## config.mk

```make
export PLATFORM = asap7
export DESIGN_NAME = vga_sync_gen
export DESIGN_NICKNAME = d
export VERILOG_FILES = /design/src/rtl/vga_timing_pkg.sv /design/src/rtl/sig_delay_line.sv /design/src/rtl/vga_sync_gen.sv
export SDC_FILE = /design/constraint.sdc
export NUM_CORES = 1
export LEC_CHECK = 0
export BUFFER_PORTS_ARGS = -buffer_cell BUFx2_ASAP7_75t_R
export CORE_MARGIN = 1
export CORE_UTILIZATION = 35
export CORNER = BC
export CTS_CLUSTER_SIZE = 24
export DETAILED_ROUTE_END_ITERATION = 8
export GPL_TIMING_DRIVEN = 0
export SYNTH_ARGS = -nofsm -noshare
export SYNTH_HDL_FRONTEND = slang
export SYNTH_HIERARCHICAL = 1
export SYNTH_MINIMUM_KEEP_SIZE = 0
export SYNTH_SLANG_ARGS = --single-unit
export TNS_END_PERCENT = 1
```

## constraint.sdc

```tcl
# times in ps, capacitances in fF
create_clock -name ticks -period 340 [get_ports ticks]
set_input_delay 34 -clock ticks [delete_from_list [all_inputs] [get_ports ticks]]
set_output_delay 34 -clock ticks [all_outputs]
set_load 0.5 [all_outputs]
```

## src/rtl/vga_timing_pkg.sv

```systemverilog
// rtl/vga_timing_pkg.sv - shared 640x480@60 timing constants and sync bundle type
package vga_timing_pkg;

    // Default horizontal timing (pixels)
    localparam int DEF_H_VISIBLE = 640;
    localparam int DEF_H_FRONT   = 16;
    localparam int DEF_H_SYNC    = 96;
    localparam int DEF_H_BACK    = 48;
    localparam int DEF_H_TOTAL   = DEF_H_VISIBLE + DEF_H_FRONT + DEF_H_SYNC + DEF_H_BACK;

    // Default vertical timing (lines)
    localparam int DEF_V_VISIBLE = 480;
    localparam int DEF_V_FRONT   = 10;
    localparam int DEF_V_SYNC    = 2;
    localparam int DEF_V_BACK    = 33;
    localparam int DEF_V_TOTAL   = DEF_V_VISIBLE + DEF_V_FRONT + DEF_V_SYNC + DEF_V_BACK;

    // Sync windows, inclusive bounds
    localparam int DEF_HS_START  = DEF_H_VISIBLE + DEF_H_FRONT;
    localparam int DEF_HS_END    = DEF_HS_START + DEF_H_SYNC - 1;
    localparam int DEF_VS_START  = DEF_V_VISIBLE + DEF_V_FRONT;
    localparam int DEF_VS_END    = DEF_VS_START + DEF_V_SYNC - 1;

    // Signals that travel together through the output delay line
    typedef struct packed {
        logic hsync;
        logic vsync;
        logic video_on;
        logic line_start;
        logic frame_start;
    } sync_bundle_t;

    // Inclusive window test on a 32-bit count
    function automatic logic in_window(input logic [31:0] val, input int lo, input int hi);
        return (val >= 32'(lo)) && (val <= 32'(hi));
    endfunction

endpackage

```

## src/rtl/sig_delay_line.sv

```systemverilog
// rtl/sig_delay_line.sv - fixed-depth shift register with per-bit reset value
module sig_delay_line #(
    parameter int               WIDTH   = 1,
    parameter int               DEPTH   = 1,
    parameter logic [WIDTH-1:0] RST_VAL = '0
) (
    input  logic             clk_i,
    input  logic             rst_ni,
    input  logic [WIDTH-1:0] d_i,
    output logic [WIDTH-1:0] q_o
);

    logic [WIDTH-1:0] stage_q [DEPTH];

    // Shift the input through DEPTH register stages
    always_ff @(posedge clk_i or negedge rst_ni) begin
        if (!rst_ni) begin
            for (int i = 0; i < DEPTH; i++) begin
                stage_q[i] <= RST_VAL;
            end
        end else begin
            stage_q[0] <= d_i;
            for (int i = 1; i < DEPTH; i++) begin
                stage_q[i] <= stage_q[i-1];
            end
        end
    end

    assign q_o = stage_q[DEPTH-1];

endmodule

```

## src/rtl/vga_sync_gen.sv

```systemverilog
// rtl/vga_sync_gen.sv - VGA sync/blank/coordinate decoder with counter sequence checker
module vga_sync_gen
    import vga_timing_pkg::*;
#(
    parameter int H_VISIBLE  = DEF_H_VISIBLE,
    parameter int H_FRONT    = DEF_H_FRONT,
    parameter int H_SYNC     = DEF_H_SYNC,
    parameter int H_BACK     = DEF_H_BACK,
    parameter int V_VISIBLE  = DEF_V_VISIBLE,
    parameter int V_FRONT    = DEF_V_FRONT,
    parameter int V_SYNC     = DEF_V_SYNC,
    parameter int V_BACK     = DEF_V_BACK,
    parameter int SYNC_POL   = 0,
    parameter int PIPE_DELAY = 2
) (
    input  logic        ticks,
    input  logic        reset,
    input  logic [31:0] h_count,
    input  logic [31:0] v_count,
    input  logic        err_clr,
    output logic [9:0]  pixel_x,
    output logic [9:0]  pixel_y,
    output logic        fetch_en,
    output logic        hsync,
    output logic        vsync,
    output logic        video_on,
    output logic        line_start,
    output logic        frame_start,
    output logic        count_err
);

    localparam logic [31:0] H_TOTAL  = 32'(H_VISIBLE + H_FRONT + H_SYNC + H_BACK);
    localparam logic [31:0] V_TOTAL  = 32'(V_VISIBLE + V_FRONT + V_SYNC + V_BACK);
    localparam int          HS_START = H_VISIBLE + H_FRONT;
    localparam int          HS_END   = HS_START + H_SYNC - 1;
    localparam int          VS_START = V_VISIBLE + V_FRONT;
    localparam int          VS_END   = VS_START + V_SYNC - 1;
    localparam logic        SYNC_ACT = (SYNC_POL != 0);

    localparam sync_bundle_t BUNDLE_IDLE = sync_bundle_t'({~SYNC_ACT, ~SYNC_ACT, 3'b000});

    // Combinational decode of the current sample
    logic         in_range;
    logic         visible;
    sync_bundle_t bundle_d;

    always_comb begin
        in_range = (h_count < H_TOTAL) && (v_count < V_TOTAL);
        visible  = in_range && (h_count < 32'(H_VISIBLE)) && (v_count < 32'(V_VISIBLE));

        bundle_d             = BUNDLE_IDLE;
        bundle_d.video_on    = visible;
        if (in_range) begin
            bundle_d.hsync       = in_window(h_count, HS_START, HS_END) ? SYNC_ACT : ~SYNC_ACT;
            bundle_d.vsync       = in_window(v_count, VS_START, VS_END) ? SYNC_ACT : ~SYNC_ACT;
            bundle_d.line_start  = (h_count == '0) && (v_count < 32'(V_VISIBLE));
            bundle_d.frame_start = (h_count == '0) && (v_count == '0);
        end
    end

    // Stage 0: coordinates and fetch request, plus the first stage of the sync bundle
    logic [9:0]   pixel_x_q;
    logic [9:0]   pixel_y_q;
    logic         fetch_en_q;
    sync_bundle_t bundle_q;

    always_ff @(posedge ticks or negedge reset) begin
        if (!reset) begin
            pixel_x_q  <= '0;
            pixel_y_q  <= '0;
            fetch_en_q <= 1'b0;
            bundle_q   <= BUNDLE_IDLE;
        end else begin
            pixel_x_q  <= visible ? h_count[9:0] : 10'd0;
            pixel_y_q  <= visible ? v_count[9:0] : 10'd0;
            fetch_en_q <= visible;
            bundle_q   <= bundle_d;
        end
    end

    // Align sync/blank/strobes with pixel data returning from the frame buffer
    sync_bundle_t bundle_dly;

    sig_delay_line #(
        .WIDTH   (5),
        .DEPTH   (PIPE_DELAY),
        .RST_VAL (BUNDLE_IDLE)
    ) u_sync_dly (
        .clk_i  (ticks),
        .rst_ni (reset),
        .d_i    (bundle_q),
        .q_o    (bundle_dly)
    );

    // Sequence checker: expected successor of the previous sample
    logic        chk_valid_q;
    logic [31:0] prev_h_q;
    logic [31:0] prev_v_q;
    logic        err_q;
    logic [31:0] exp_h;
    logic [31:0] exp_v;
    logic        new_err;
    logic        err_d;

    always_comb begin
        exp_h = (prev_h_q == H_TOTAL - 32'd1) ? 32'd0 : prev_h_q + 32'd1;
        exp_v = prev_v_q;
        if (h_count == '0) begin
            exp_v = (prev_v_q == V_TOTAL - 32'd1) ? 32'd0 : prev_v_q + 32'd1;
        end
        new_err = !in_range || (chk_valid_q && ((h_count != exp_h) || (v_count != exp_v)));
        // A fresh error outranks a simultaneous clear
        err_d = new_err ? 1'b1 : (err_clr ? 1'b0 : err_q);
    end

    // Checker state: first sample after reset only arms the comparison
    always_ff @(posedge ticks or negedge reset) begin
        if (!reset) begin
            chk_valid_q <= 1'b0;
            prev_h_q    <= '0;
            prev_v_q    <= '0;
            err_q       <= 1'b0;
        end else begin
            chk_valid_q <= 1'b1;
            prev_h_q    <= h_count;
            prev_v_q    <= v_count;
            err_q       <= err_d;
        end
    end

    // Suppress drawing while the counters are untrusted; syncs keep running
    assign pixel_x     = pixel_x_q;
    assign pixel_y     = pixel_y_q;
    assign fetch_en    = fetch_en_q && !err_q;
    assign hsync       = bundle_dly.hsync;
    assign vsync       = bundle_dly.vsync;
    assign video_on    = bundle_dly.video_on && !err_q;
    assign line_start  = bundle_dly.line_start;
    assign frame_start = bundle_dly.frame_start;
    assign count_err   = err_q;

endmodule

```

## After elaboration in Yosys (flattened, before gate mapping)

Cells that the tools add are included.

| operators by class | value |
|---|---|
| add/subtract/negate cells | 2 |
| magnitude comparators | 8 |
| eq/ne operators | 4 |
| multiplexer cells | 11 |
| reduce and logical (&&, ||, !) cells | 17 |

Operators with widths:

| cell | count |
|---|---|
| less-than comparator 32 x 10 -> 1 bit (second input constant) | 3 |
| 2-to-1 mux 32 bit | 3 |
| adder 32 x 1 -> 32 bit (second input constant) | 2 |
| == test 32 x 10 -> 1 bit (second input constant) | 2 |
| logical NOT 32 bit | 2 |
| inequality test 32 bit | 2 |
| >= comparator 32 x 10 -> 1 bit (second input constant) | 1 |
| >= comparator 32 x 9 -> 1 bit (second input constant) | 1 |
| less-or-equal comparator 32 x 10 -> 1 bit (second input constant) | 1 |
| less-or-equal comparator 32 x 9 -> 1 bit (second input constant) | 1 |
| less-than comparator 32 x 9 -> 1 bit (second input constant) | 1 |
| 2-to-1 mux 10 bit | 2 |
| logical AND 1 bit | 10 |
| 2-to-1 mux 1 bit | 4 |
| 2-to-1 mux 2 bit | 2 |
| logical NOT 1 bit | 2 |
| logical OR 1 bit | 2 |
| nonzero test 2 bit | 1 |

| word-level totals | value |
|---|---|
| flip-flop bits (word level) | 101 |
| input port bits | 67 |
| output and inout bits | 27 |
| logic and storage cells | 55 |

## Longest topological paths before layout

Gate-level depths: netlist of run 1.

| depth | value |
|---|---|
| depth after elaboration | 8 |
| depth in mapped cells | 12 |
| gate-level depth less buffers | 10 |

## By module

The synthesis of run 1 kept the hierarchy.

By module, submodules not included:

| module | instances | cells an instance | area an instance (µm²) | seq. area each (µm²) |
|---|---|---|---|---|
| vga_sync_gen | 1 | 506 | 79.024 | 34.117 |
| sig_delay_line | 1 | 26 | 4.928 | 3.791 |

## Worst setup path before layout of run 1

No wires, ideal clock.

| path | value |
|---|---|
| path type | reg2reg |
| start | reg prev_h_q[0] |
| end | reg err_q (netlist: count_err) |
| library setup time | 5.7 ps |
| data arrival time | 341.6 ps |
| required time | 334.3 ps |
| path slack | -7.3 ps |
| stages on the path, launching flop included | 13 |
| path buffers | 2 |
| clock period less this slack | 347.3 ps |
| cells stage by stage | DFFASRHQNx1 > BUFx6f > OR5x1 > OR4x1 > BUFx3 > OR4x1 > OR3x1 > XNOR2x1 > OR4x1 > OR3x1 > OR5x1 > OR4x1 > AO221x1 |

| between the ends | value |
|---|---|
| longest elaborated chain between the ends | 7 |
| elaborated cells between the ends (all ways) | 9 |
| classes of those cells | 1 x add/sub; 2 x eq/ne; 2 x mux; 4 x reduce/logical |

Ends and longest elaborated chain:

| what | RTL line | text |
|---|---|---|
| start, declared | vga_sync_gen.sv:97 | `logic [31:0] prev_h_q;` |
| start signal, assigned | vga_sync_gen.sv:125 | `prev_h_q <= h_count;` |
| adder 32 x 1 -> 32 bit / == test 32 x 10 -> 1 bit (equally long branches) | vga_sync_gen.sv:106 | `exp_h = (prev_h_q == H_TOTAL - 32'd1) ? 32'd0 : prev_h_q + 32'd1;` |
| 2-to-1 mux 32 bit * | vga_sync_gen.sv:106 |  |
| inequality test 32 bit * | vga_sync_gen.sv:111 | `new_err = !in_range \|\| (chk_valid_q && ((h_count != exp_h) \|\| (v_count != exp_v)));` |
| logical OR 1 bit * | vga_sync_gen.sv:111 |  |
| logical AND 1 bit * | vga_sync_gen.sv:111 |  |
| logical OR 1 bit * | vga_sync_gen.sv:111 |  |
| 2-to-1 mux 1 bit / nonzero test 2 bit (equally long branches) | - |  |
| end signal, assigned | vga_sync_gen.sv:127 | `err_q <= err_d;` |
| end, declared | vga_sync_gen.sv:99 | `logic err_q;` |

Every way passes the cells marked *; elsewhere a longest branch is shown, timed or not.
A chain may end at the register's enable or synchronous reset.

## Worst setup path after layout of run 1

| path | value |
|---|---|
| start | reg prev_h_q[3] |
| end | reg err_q (netlist: count_err) |

The elaborated chain is that of the path after synthesis.

==> impl_metrics.env, run 1 <==
export IMPL_status="finished with violations"
export IMPL_violations="setup timing"
export IMPL_ant_nets=0
export IMPL_cts_tree="built"
export IMPL_core_area_um2=238
export IMPL_finalSetupTns_ps=-8.09
export IMPL_drt_wirelength_per_cell_um=2.00
export IMPL_grt_pass1_wl_mm=3.05
export IMPL_cts_clk_slew_worst_paths_ps=25
export IMPL_gp_congestion=0.608
export IMPL_layout_drive_gt1_share=0.502
export IMPL_hold_violations=0
export IMPL_crit_path_start_kind="flop"
export IMPL_p_per_area_mw_per_mm2=7370
export IMPL_die_area_um2=306
export IMPL_clockRootBuffer="BUFx4"
export IMPL_place_ws_ps=-35.7
export IMPL_hold_path_class="in -> reg"
export IMPL_wirelength_mm=2.01
export IMPL_multi_input_area_um2=42.0
export IMPL_ys_ff_latch=100
export IMPL_slew_violations=0
export IMPL_start_util=0.353
export IMPL_r2r_start="prev_h_q[3]"
export IMPL_relSlewSlack=0.645
export IMPL_numPortBuffers=92
export IMPL_dp_cells=839
export IMPL_fin_cells=1004
export IMPL_rows=57
export IMPL_io_pins=94
export IMPL_regArea_um2=37.9
export IMPL_antenna_diode_count=0
export IMPL_drv_cap=0
export IMPL_grt_start_max_net_pins=38
export IMPL_hpwl_mm=1.48
export IMPL_dr_first_iter_drc_count=131
export IMPL_cts_inserted_buffers=9
export IMPL_first_global_vias=5893
export IMPL_h_tree_depth=3
export IMPL_setup_viol_count_final=1
export IMPL_ys_flop_type="DFFASRHQNx1"
export IMPL_crit_path_start="prev_h_q[3]"
export IMPL_clock_latency_ps=52
export IMPL_nFillCells=1283
export IMPL_yosysWarningCount=33
export IMPL_ys_async_sr_fraction=1.00
export IMPL_rsz0062_at_grt="true"
export IMPL_arrival_ps=396
export IMPL_seq_area_frac_synth=0.452
export IMPL_die_x_um=17.5
export IMPL_netlist_instances=532
export IMPL_route_detailed_drc=0
export IMPL_ys_types=30
export IMPL_die_h_um=17.5
export IMPL_p_leak_nw=61.4
export IMPL_clk_path_buf_depth=2
export IMPL_grt_total_usage=0.0794
export IMPL_cp_required_ps=388
export IMPL_syn_area_um2=84.0
export IMPL_worstMarginPinSlew_ps=114
export IMPL_area_growth_pct=33.6
export IMPL_layout_setup_ws_ps=-8.09
export IMPL_fmax_mhz=2870
export IMPL_placed_cell_area_um2=99.0
export IMPL_fin_skew_ps=3.54
export IMPL_end_kind="flop"
export IMPL_globalRouteOverflowTotal=0
export IMPL_design_area_um2=112
export IMPL_viasPerCell=6.41
export IMPL_cts_sink_count=100
export IMPL_period_share=1.02
export IMPL_ir_drop_uv=2820
export IMPL_critPathKind="reg -> reg"
export IMPL_final_nets=952
export IMPL_worstPathMaxFanout=6
export IMPL_first_pass_iters=4
export IMPL_fin_total_pwr_mw=0.827
export IMPL_syn_avg_cell_area_um2=0.158
export IMPL_holdCritStartpoint="v_count[9]"
export IMPL_period_needed_ps=348
export IMPL_routed_via_count=6432
## cell usage in the layout (no fill, tap or decap), types with 2 or more instances in the layout
cell / instances
AND2x2: 26
AND3x1: 8
AND4x1: 13
AND5x1: 9
AO21x1: 8
AO221x1: 3
BUFx16f: 2
BUFx2: 233
BUFx3: 21
BUFx4: 9
DFFASRHQNx1: 100
INVx1: 46
INVx3: 11
INVx5: 3
NAND2x1: 5
NOR2x1: 18
NOR3x1: 3
OA211x2: 3
OA21x2: 9
OAI21x1: 4
OR2x2: 18
OR3x1: 44
OR4x1: 59
OR5x1: 18
TIEHIx1: 101
XNOR2x2: 85
XOR2x2: 22
## per-stage QoR
stage                     hold WS [ps]  utilization
after floorplan                   8.21            -
after global placement            30.9        0.414
after detailed placement          31.1        0.416
after CTS                        0.510        0.470
after global routing              1.27        0.472
final                             3.79        0.472
## state kept, by name, indices dropped and copies added (netlist names)
register            cells
bundle_q                5
chk_valid_q             1
count_err               1
pixel_x                10
pixel_y                 9
prev_h_q               32
prev_v_q               32
u_sync_dly/q_o          5
u_sync_dly/stage_q      5
## cell families (layout without fill, tap and decap cells)
group | Yosys count | after routing | share of synthesized area
and+or+nand+nor | 221 | 221 | 0.255
xor gates and xnor gates | 108 | 108 | 0.206
DFF | 100 | 100 | 0.452
buffers and inverters | 70 | 329 | 0.0460
AOI/OAI and AO/OA | 30 | 30 | 0.0396
other | 3 | 102 | 0.00156
## power breakdown
part | internal (mW) | leakage [nW] | switching, mW | total, mW
Clock | 0.0817 | 1.25 | 0.176 | 0.257
Sequential | 0.332 | 11.4 | 0.0195 | 0.352
Combinational | 0.128 | 48.7 | 0.0894 | 0.218
## final cells by class
type	count	share of cell area
Buffer	13	0.00871
Timing Repair Buffer	244	0.166
Tap cell	114	0.0296
Clock inverter	7	0.0101
Multi-Input combinational cell	359	0.375
Tie cell	102	0.0398
Sequential cell	100	0.338
Inverter	56	0.0244
Clock buffer	9	0.00819
## worst max-delay path, cell delays in order (launching register included)
cell and delay [ps]:
DFFASRHQNx1 47, OR5x1 39, OR4x1 27, BUFx3 17, OR4x1 36, XNOR2x2 22, OR4x1 25, AO221x1 23
OR3x1 22, OR5x1 33, OR4x1 28, AO221x1 23
## path summary, 6_finish.rpt
check / end / slack (ps) / cells after the start
worst min register to register: u_sync_dly/stage_q[5] / 31 / 1
worst min-delay path: prev_v_q[9] / 4 / 3
max in group asynchronous: bundle_q[3] / 213 / 4
worst max register to register: count_err / -8 / 11
worst max-delay path: count_err / -8 / 11
min in group asynchronous: prev_h_q[21] / 6 / 2
## synthesized netlist by cell type (all sizes together) (4+ instances only)
| cell | count | area share |
|---|---|---|
| AND2 | 26 | 0.027 |
| AND3 | 8 | 0.0083 |
| AND4 | 13 | 0.016 |
| AND5 | 9 | 0.013 |
| AO21 | 8 | 0.0083 |
| BUF | 14 | 0.013 |
| DFFASRHQN | 100 | 0.45 |
| INV | 56 | 0.033 |
| NAND2 | 5 | 0.0052 |
| NOR2 | 18 | 0.019 |
| OA21 | 9 | 0.011 |
| OAI21 | 4 | 0.0056 |
| OR2 | 18 | 0.019 |
| OR3 | 44 | 0.046 |
| OR4 | 59 | 0.072 |
| OR5 | 18 | 0.025 |
| XNOR2 | 86 | 0.16 |
| XOR2 | 22 | 0.042 |
## per-layer routing
metal,up-vias,share of wire,GRT usage,routed length [um]
M1,2452,-,-,-
M2,3566,0.39,0.187,786
M3,354,0.49,0.160,993
M4,60,0.094,0.0252,190
M5,0,0.020,0.0155,41
M6,0,0,0,0
M7,-,0,0,0
## timing repair
action                                  4_1_cts  5_1_grt
setup buffers                                13        7
hold endpoints to repair                     84        1
hold buffers                                129        1
endpoints found under the setup margin        1        1
gates resized for setup                       0        0
pin swaps                                     4        5
Power figures use the tool's default switching activity.
==> inputs of run 2 (changes only) <==
--- a/config.mk
+++ b/config.mk
@@ -12,6 +12,7 @@
 export CTS_CLUSTER_SIZE = 24
 export DETAILED_ROUTE_END_ITERATION = 8
 export GPL_TIMING_DRIVEN = 0
+export MAX_ROUTING_LAYER = M5
 export SYNTH_ARGS = -nofsm -noshare
 export SYNTH_HDL_FRONTEND = slang
 export SYNTH_HIERARCHICAL = 1
==> impl_metrics.env, run 2 (synthesis gave the netlist of run 1 again) <==
export IMPL_status="finished with violations"
export IMPL_violations="setup timing"
export IMPL_cp_slowest_stage_delay_ps=47
export IMPL_route_detailed_drc=0
export IMPL_final_common_cell="BUFx2"
export IMPL_die_area_um2=306
export IMPL_ant_nets=0
export IMPL_wirelength_mm=2.01
export IMPL_layout_setup_ws_ps=-7.94
export IMPL_cts_tree="built"
export IMPL_rows=57
export IMPL_critPathBufInv=1
export IMPL_hold_violations=0
export IMPL_p_per_area_mw_per_mm2=7370
export IMPL_r2r_cells=11
export IMPL_die_h_um=17.5
export IMPL_clock_latency_ps=52
export IMPL_relSlewSlack=0.641
export IMPL_holdWs_ps=3.82
export IMPL_fin_skew_ps=3.40
export IMPL_cp_required_ps=388
export IMPL_die_x_um=17.5
export IMPL_fin_cells=1004
export IMPL_period_share=1.02
export IMPL_crit_family="simple AND/OR/NAND/NOR gates"
export IMPL_drv_cap=0
export IMPL_crit_top_cell="OR4x1"
export IMPL_design_area_um2=112
export IMPL_area_growth_pct=33.6
export IMPL_cp_depth=11
export IMPL_first_global_vias=5878
export IMPL_critPathKind="reg -> reg"
export IMPL_rsz0062_at_grt="true"
export IMPL_final_cell_mix="BUFx2 (233), TIEHIx1 (101), DFFASRHQNx1 (100)"
export IMPL_routed_via_count=6362
export IMPL_final_nets=952
export IMPL_crit_path_start_kind="flop"
export IMPL_dr_first_iter_drc_count=141
export IMPL_start_util=0.353
export IMPL_end_kind="flop"
export IMPL_gp_congestion=0.663
export IMPL_nFillCells=1282
export IMPL_io_pins=94
export IMPL_slew_violations=0
export IMPL_grt_start_max_net_pins=38
export IMPL_antenna_diode_count=0
export IMPL_whs_path_depth=3
export IMPL_hpwl_mm=1.48
export IMPL_period_needed_ps=348
export IMPL_p_leak_nw=61.4
export IMPL_worstPathMaxFanout=6
export IMPL_grt_pass1_wl_mm=3.06
export IMPL_cts_sink_count=100
export IMPL_finalSetupTns_ps=-7.94
export IMPL_arrival_ps=396
export IMPL_placed_cell_area_um2=99.0
export IMPL_viasPerCell=6.34
export IMPL_globalRouteOverflowTotal=0
export IMPL_first_pass_iters=4
export IMPL_fin_total_pwr_mw=0.827
export IMPL_fmax_mhz=2870
export IMPL_layout_drive_gt1_share=0.503
export IMPL_crit_path_cell_trace="OR5x1, OR4x1, BUFx3, OR4x1, XNOR2x2, OR4x1, AO221x1, OR3x1, OR5x1, OR4x1, AO221x1"
export IMPL_ir_drop_uv=2820
export IMPL_cts_inserted_buffers=9
export IMPL_slowest_stage="DFFASRHQNx1"
export IMPL_setup_viol_count_final=1
export IMPL_clk_path_buf_depth=2
export IMPL_grt_total_usage=0.104
export IMPL_numPortBuffers=92
export IMPL_cts_clk_slew_worst_paths_ps=25
export IMPL_clockRootBuffer="BUFx4"
export IMPL_hold_path_class="in -> reg"
export IMPL_worstMarginPinSlew_ps=115
export IMPL_h_tree_depth=3
export IMPL_core_area_um2=238
export IMPL_dp_cells=839
export IMPL_drt_wirelength_per_cell_um=2.00
[run 2: per-layer routing]
metal | routed length, um | global-route usage
M6 | 0 | -
M5 | 48 | 0.0168
M4 | 172 | 0.0245
M3 | 989 | 0.159
M2 | 797 | 0.188
M7 | 0 | -
[run 2: worst register-to-register path: cells and delay by family (launching register included)]
family / cells / stage delay [ps]
AND/OR/NAND/NOR: 7 / 211
flip-flops: 1 / 47
AO/OA/AOI/OAI: 2 / 46
XOR/XNOR: 1 / 22
buffers and inverters: 1 / 17
[run 2: layout make-up]
class,instances,area (um^2),area share
Buffer,13,0.977,0.00871
Inverter,56,2.74,0.0244
Clock inverter,7,1.14,0.0101
Multi-Input combinational cell,359,42.1,0.375
Timing Repair Buffer,244,18.6,0.166
Sequential cell,100,37.9,0.338
Tap cell,114,3.32,0.0296
Clock buffer,9,0.919,0.00819
Tie cell,102,4.46,0.0398
[run 2: worst paths after layout]
kind | startpoint | endpoint | slack, ps
worst max-delay path | prev_h_q[3] | count_err | -8
worst min-delay path | h_count[4] | prev_h_q[4] | 4
worst max register to register | prev_h_q[3] | count_err | -8
worst min register to register | bundle_q[3] | u_sync_dly/stage_q[8] | 31
max in group asynchronous | reset | bundle_q[3] | 215
min in group asynchronous | reset | prev_h_q[21] | 5
[run 2: what timing repair did]
item                                    in CTS  in global routing
resized for setup                            0                  1
pin swaps                                    4                  5
hold buffers                               129                  1
endpoints found under the setup margin       1                  1
hold endpoints to repair                    84                  1
setup buffers                               13                  7
[run 2: power by group]
group / internal, mW / total [mW] / switching, mW
logic: 0.128 / 0.218 / 0.0894
clock network: 0.0817 / 0.257 / 0.175
registers: 0.332 / 0.352 / 0.0196
total: 0.542 / 0.827 / 0.284
[run 2: through the flow]
step                       util  setup WS (ps)
final                     0.472          -7.94
after global routing      0.472          -16.4
after CTS                 0.470          -12.6
after detailed placement  0.416          -35.8
after global placement    0.414          -33.6
after floorplan               -          0.257
==> inputs of run 3 (changes only) <==
--- a/config.mk
+++ b/config.mk
@@ -6,6 +6,7 @@
 export NUM_CORES = 1
 export LEC_CHECK = 0
 export BUFFER_PORTS_ARGS = -buffer_cell BUFx2_ASAP7_75t_R
+export CORE_ASPECT_RATIO = 1.2
 export CORE_MARGIN = 1
 export CORE_UTILIZATION = 35
 export CORNER = BC
==> impl_metrics.env, run 3 (synthesis gave the netlist of run 1 again) <==
export IMPL_period_needed_ps=349
export IMPL_antenna_diode_count=0
export IMPL_grt_pass1_wl_mm=3.12
export IMPL_crit_path_cell_trace="OR5x1, OR4x1, BUFx3, OR4x1, XNOR2x2, OR4x1, AO221x1, OR3x1, OR5x1, OR4x1, AO221x1"
export IMPL_first_pass_iters=4
export IMPL_slowest_stage="DFFASRHQNx1"
export IMPL_cts_clk_slew_worst_paths_ps=22
export IMPL_worstMarginPinSlew_ps=98.2
export IMPL_holdWs_ps=3.98
export IMPL_slew_violations=0
export IMPL_relSlewSlack=0.693
export IMPL_fin_total_pwr_mw=0.857
export IMPL_rows=62
export IMPL_p_per_area_mw_per_mm2=7630
export IMPL_worstPathMaxFanout=7
export IMPL_layout_drive_gt1_share=0.500
export IMPL_cp_slowest_stage_delay_ps=46
export IMPL_end_kind="flop"
export IMPL_p_leak_nw=61.7
export IMPL_layout_setup_ws_ps=-9.16
export IMPL_clockRootBuffer="BUFx4"
export IMPL_die_area_um2=306
export IMPL_fmax_mhz=2860
export IMPL_cp_depth=11
export IMPL_hold_violations=0
export IMPL_globalRouteOverflowTotal=0
export IMPL_finalSetupTns_ps=-9.16
export IMPL_critPathKind="reg -> reg"
export IMPL_design_area_um2=112
export IMPL_wirelength_mm=2.01
export IMPL_viasPerCell=6.35
export IMPL_dr_first_iter_drc_count=147
export IMPL_route_m4_wl_um=134
export IMPL_drv_cap=0
export IMPL_core_area_um2=236
export IMPL_die_h_um=19.0
export IMPL_violations="setup timing"
export IMPL_cp_required_ps=387
export IMPL_status="finished with violations"
export IMPL_start_util=0.356
export IMPL_area_growth_pct=33.8
export IMPL_fin_skew_ps=3.99
export IMPL_crit_family="simple AND/OR/NAND/NOR gates"
export IMPL_clock_latency_ps=52
export IMPL_m2_length_um=736
export IMPL_arrival_ps=396
export IMPL_route_detailed_drc=0
export IMPL_rsz0062_at_grt="true"
export IMPL_fin_cells=1008
export IMPL_cts_sink_count=100
export IMPL_dp_cells=850
export IMPL_die_x_um=16.1
export IMPL_hpwl_mm=1.53
export IMPL_io_pins=94
export IMPL_crit_path_start_kind="flop"
export IMPL_cts_inserted_buffers=9
export IMPL_cts_tree="built"
export IMPL_placed_cell_area_um2=99.6
export IMPL_final_cell_mix="BUFx2 (233), TIEHIx1 (101), DFFASRHQNx1 (100)"
export IMPL_clk_path_buf_depth=2
export IMPL_period_share=1.03
export IMPL_ant_nets=0
export IMPL_grt_start_max_net_pins=29
export IMPL_numPortBuffers=92
export IMPL_h_tree_depth=3
export IMPL_setup_viol_count_final=1
export IMPL_gp_congestion=0.635
export IMPL_final_common_cell="BUFx2"
export IMPL_crit_top_cell="OR4x1"
export IMPL_routed_via_count=6402
export IMPL_hold_path_class="in -> reg"
export IMPL_first_global_vias=6029
export IMPL_drt_wirelength_per_cell_um=2.00
export IMPL_critPathBufInv=1
export IMPL_final_nets=946
export IMPL_grt_total_usage=0.105
export IMPL_ir_drop_uv=2940
export IMPL_whs_path_depth=2
export IMPL_r2r_cells=11
export IMPL_wl_m3_mm=1.08
[run 3: cell types whose count changed in the layout (fill, tap and decap cells not counted), sizes merged]
cell,before,now
INV,61,58
CKINVDC,2,1
BUF,266,264
[run 3: path summary, 6_finish.rpt]
path,start,end,slack [ps]
worst max-delay path,prev_h_q[6],count_err,-9
worst min-delay path,v_count[3],prev_v_q[3],4
worst max register to register,prev_h_q[6],count_err,-9
worst min register to register,bundle_q[0],u_sync_dly/stage_q[5],31
max in group asynchronous,reset,u_sync_dly/q_o[4],265
min in group asynchronous,reset,u_sync_dly/stage_q[5],5
[run 3: power by group]
group,switching (mW),internal (mW)
combinational,0.0886,0.128
sequential,0.0206,0.332
clock,0.155,0.133
[run 3: metal layers]
metal | vias up | GRT usage | share of wire
M1 | 2441 | - | -
M2 | 3567 | 0.171 | 0.37
M3 | 326 | 0.178 | 0.54
M4 | 68 | 0.0176 | 0.067
M5 | 0 | 0.0225 | 0.032
M6 | 0 | - | 0
M7 | - | - | 0
[run 3: timing repair]
action                                 4_1_cts  5_1_grt
setup endpoints to repair                    1        1
endpoints found under the hold margin       88        2
pin swaps                                   14       12
hold buffers                               127        2
gates cloned                                 0        0
setup buffers                               11        3
resized for setup                            2        0
[run 3: per-stage QoR]
| step | worst slack [ps] | util |
|---|---|---|
| after global routing | -15.9 | 0.476 |
| after CTS | -15.3 | 0.475 |
| after global placement | -33.5 | 0.418 |
| after floorplan | 0.257 | - |
| final | -9.16 | 0.476 |
| after detailed placement | -33.4 | 0.422 |
[run 3: cell type report]
type	instances	area, um^2
repair buffers	238	18.3
plain buffers	13	0.977
tie cells	102	4.46
clock buffers	13	1.69
clock inverters	3	0.496
flip-flops and latches	100	37.9
multi-input cells	359	42.2
inverters	56	2.74
fillers	1232	124
well taps	124	3.62
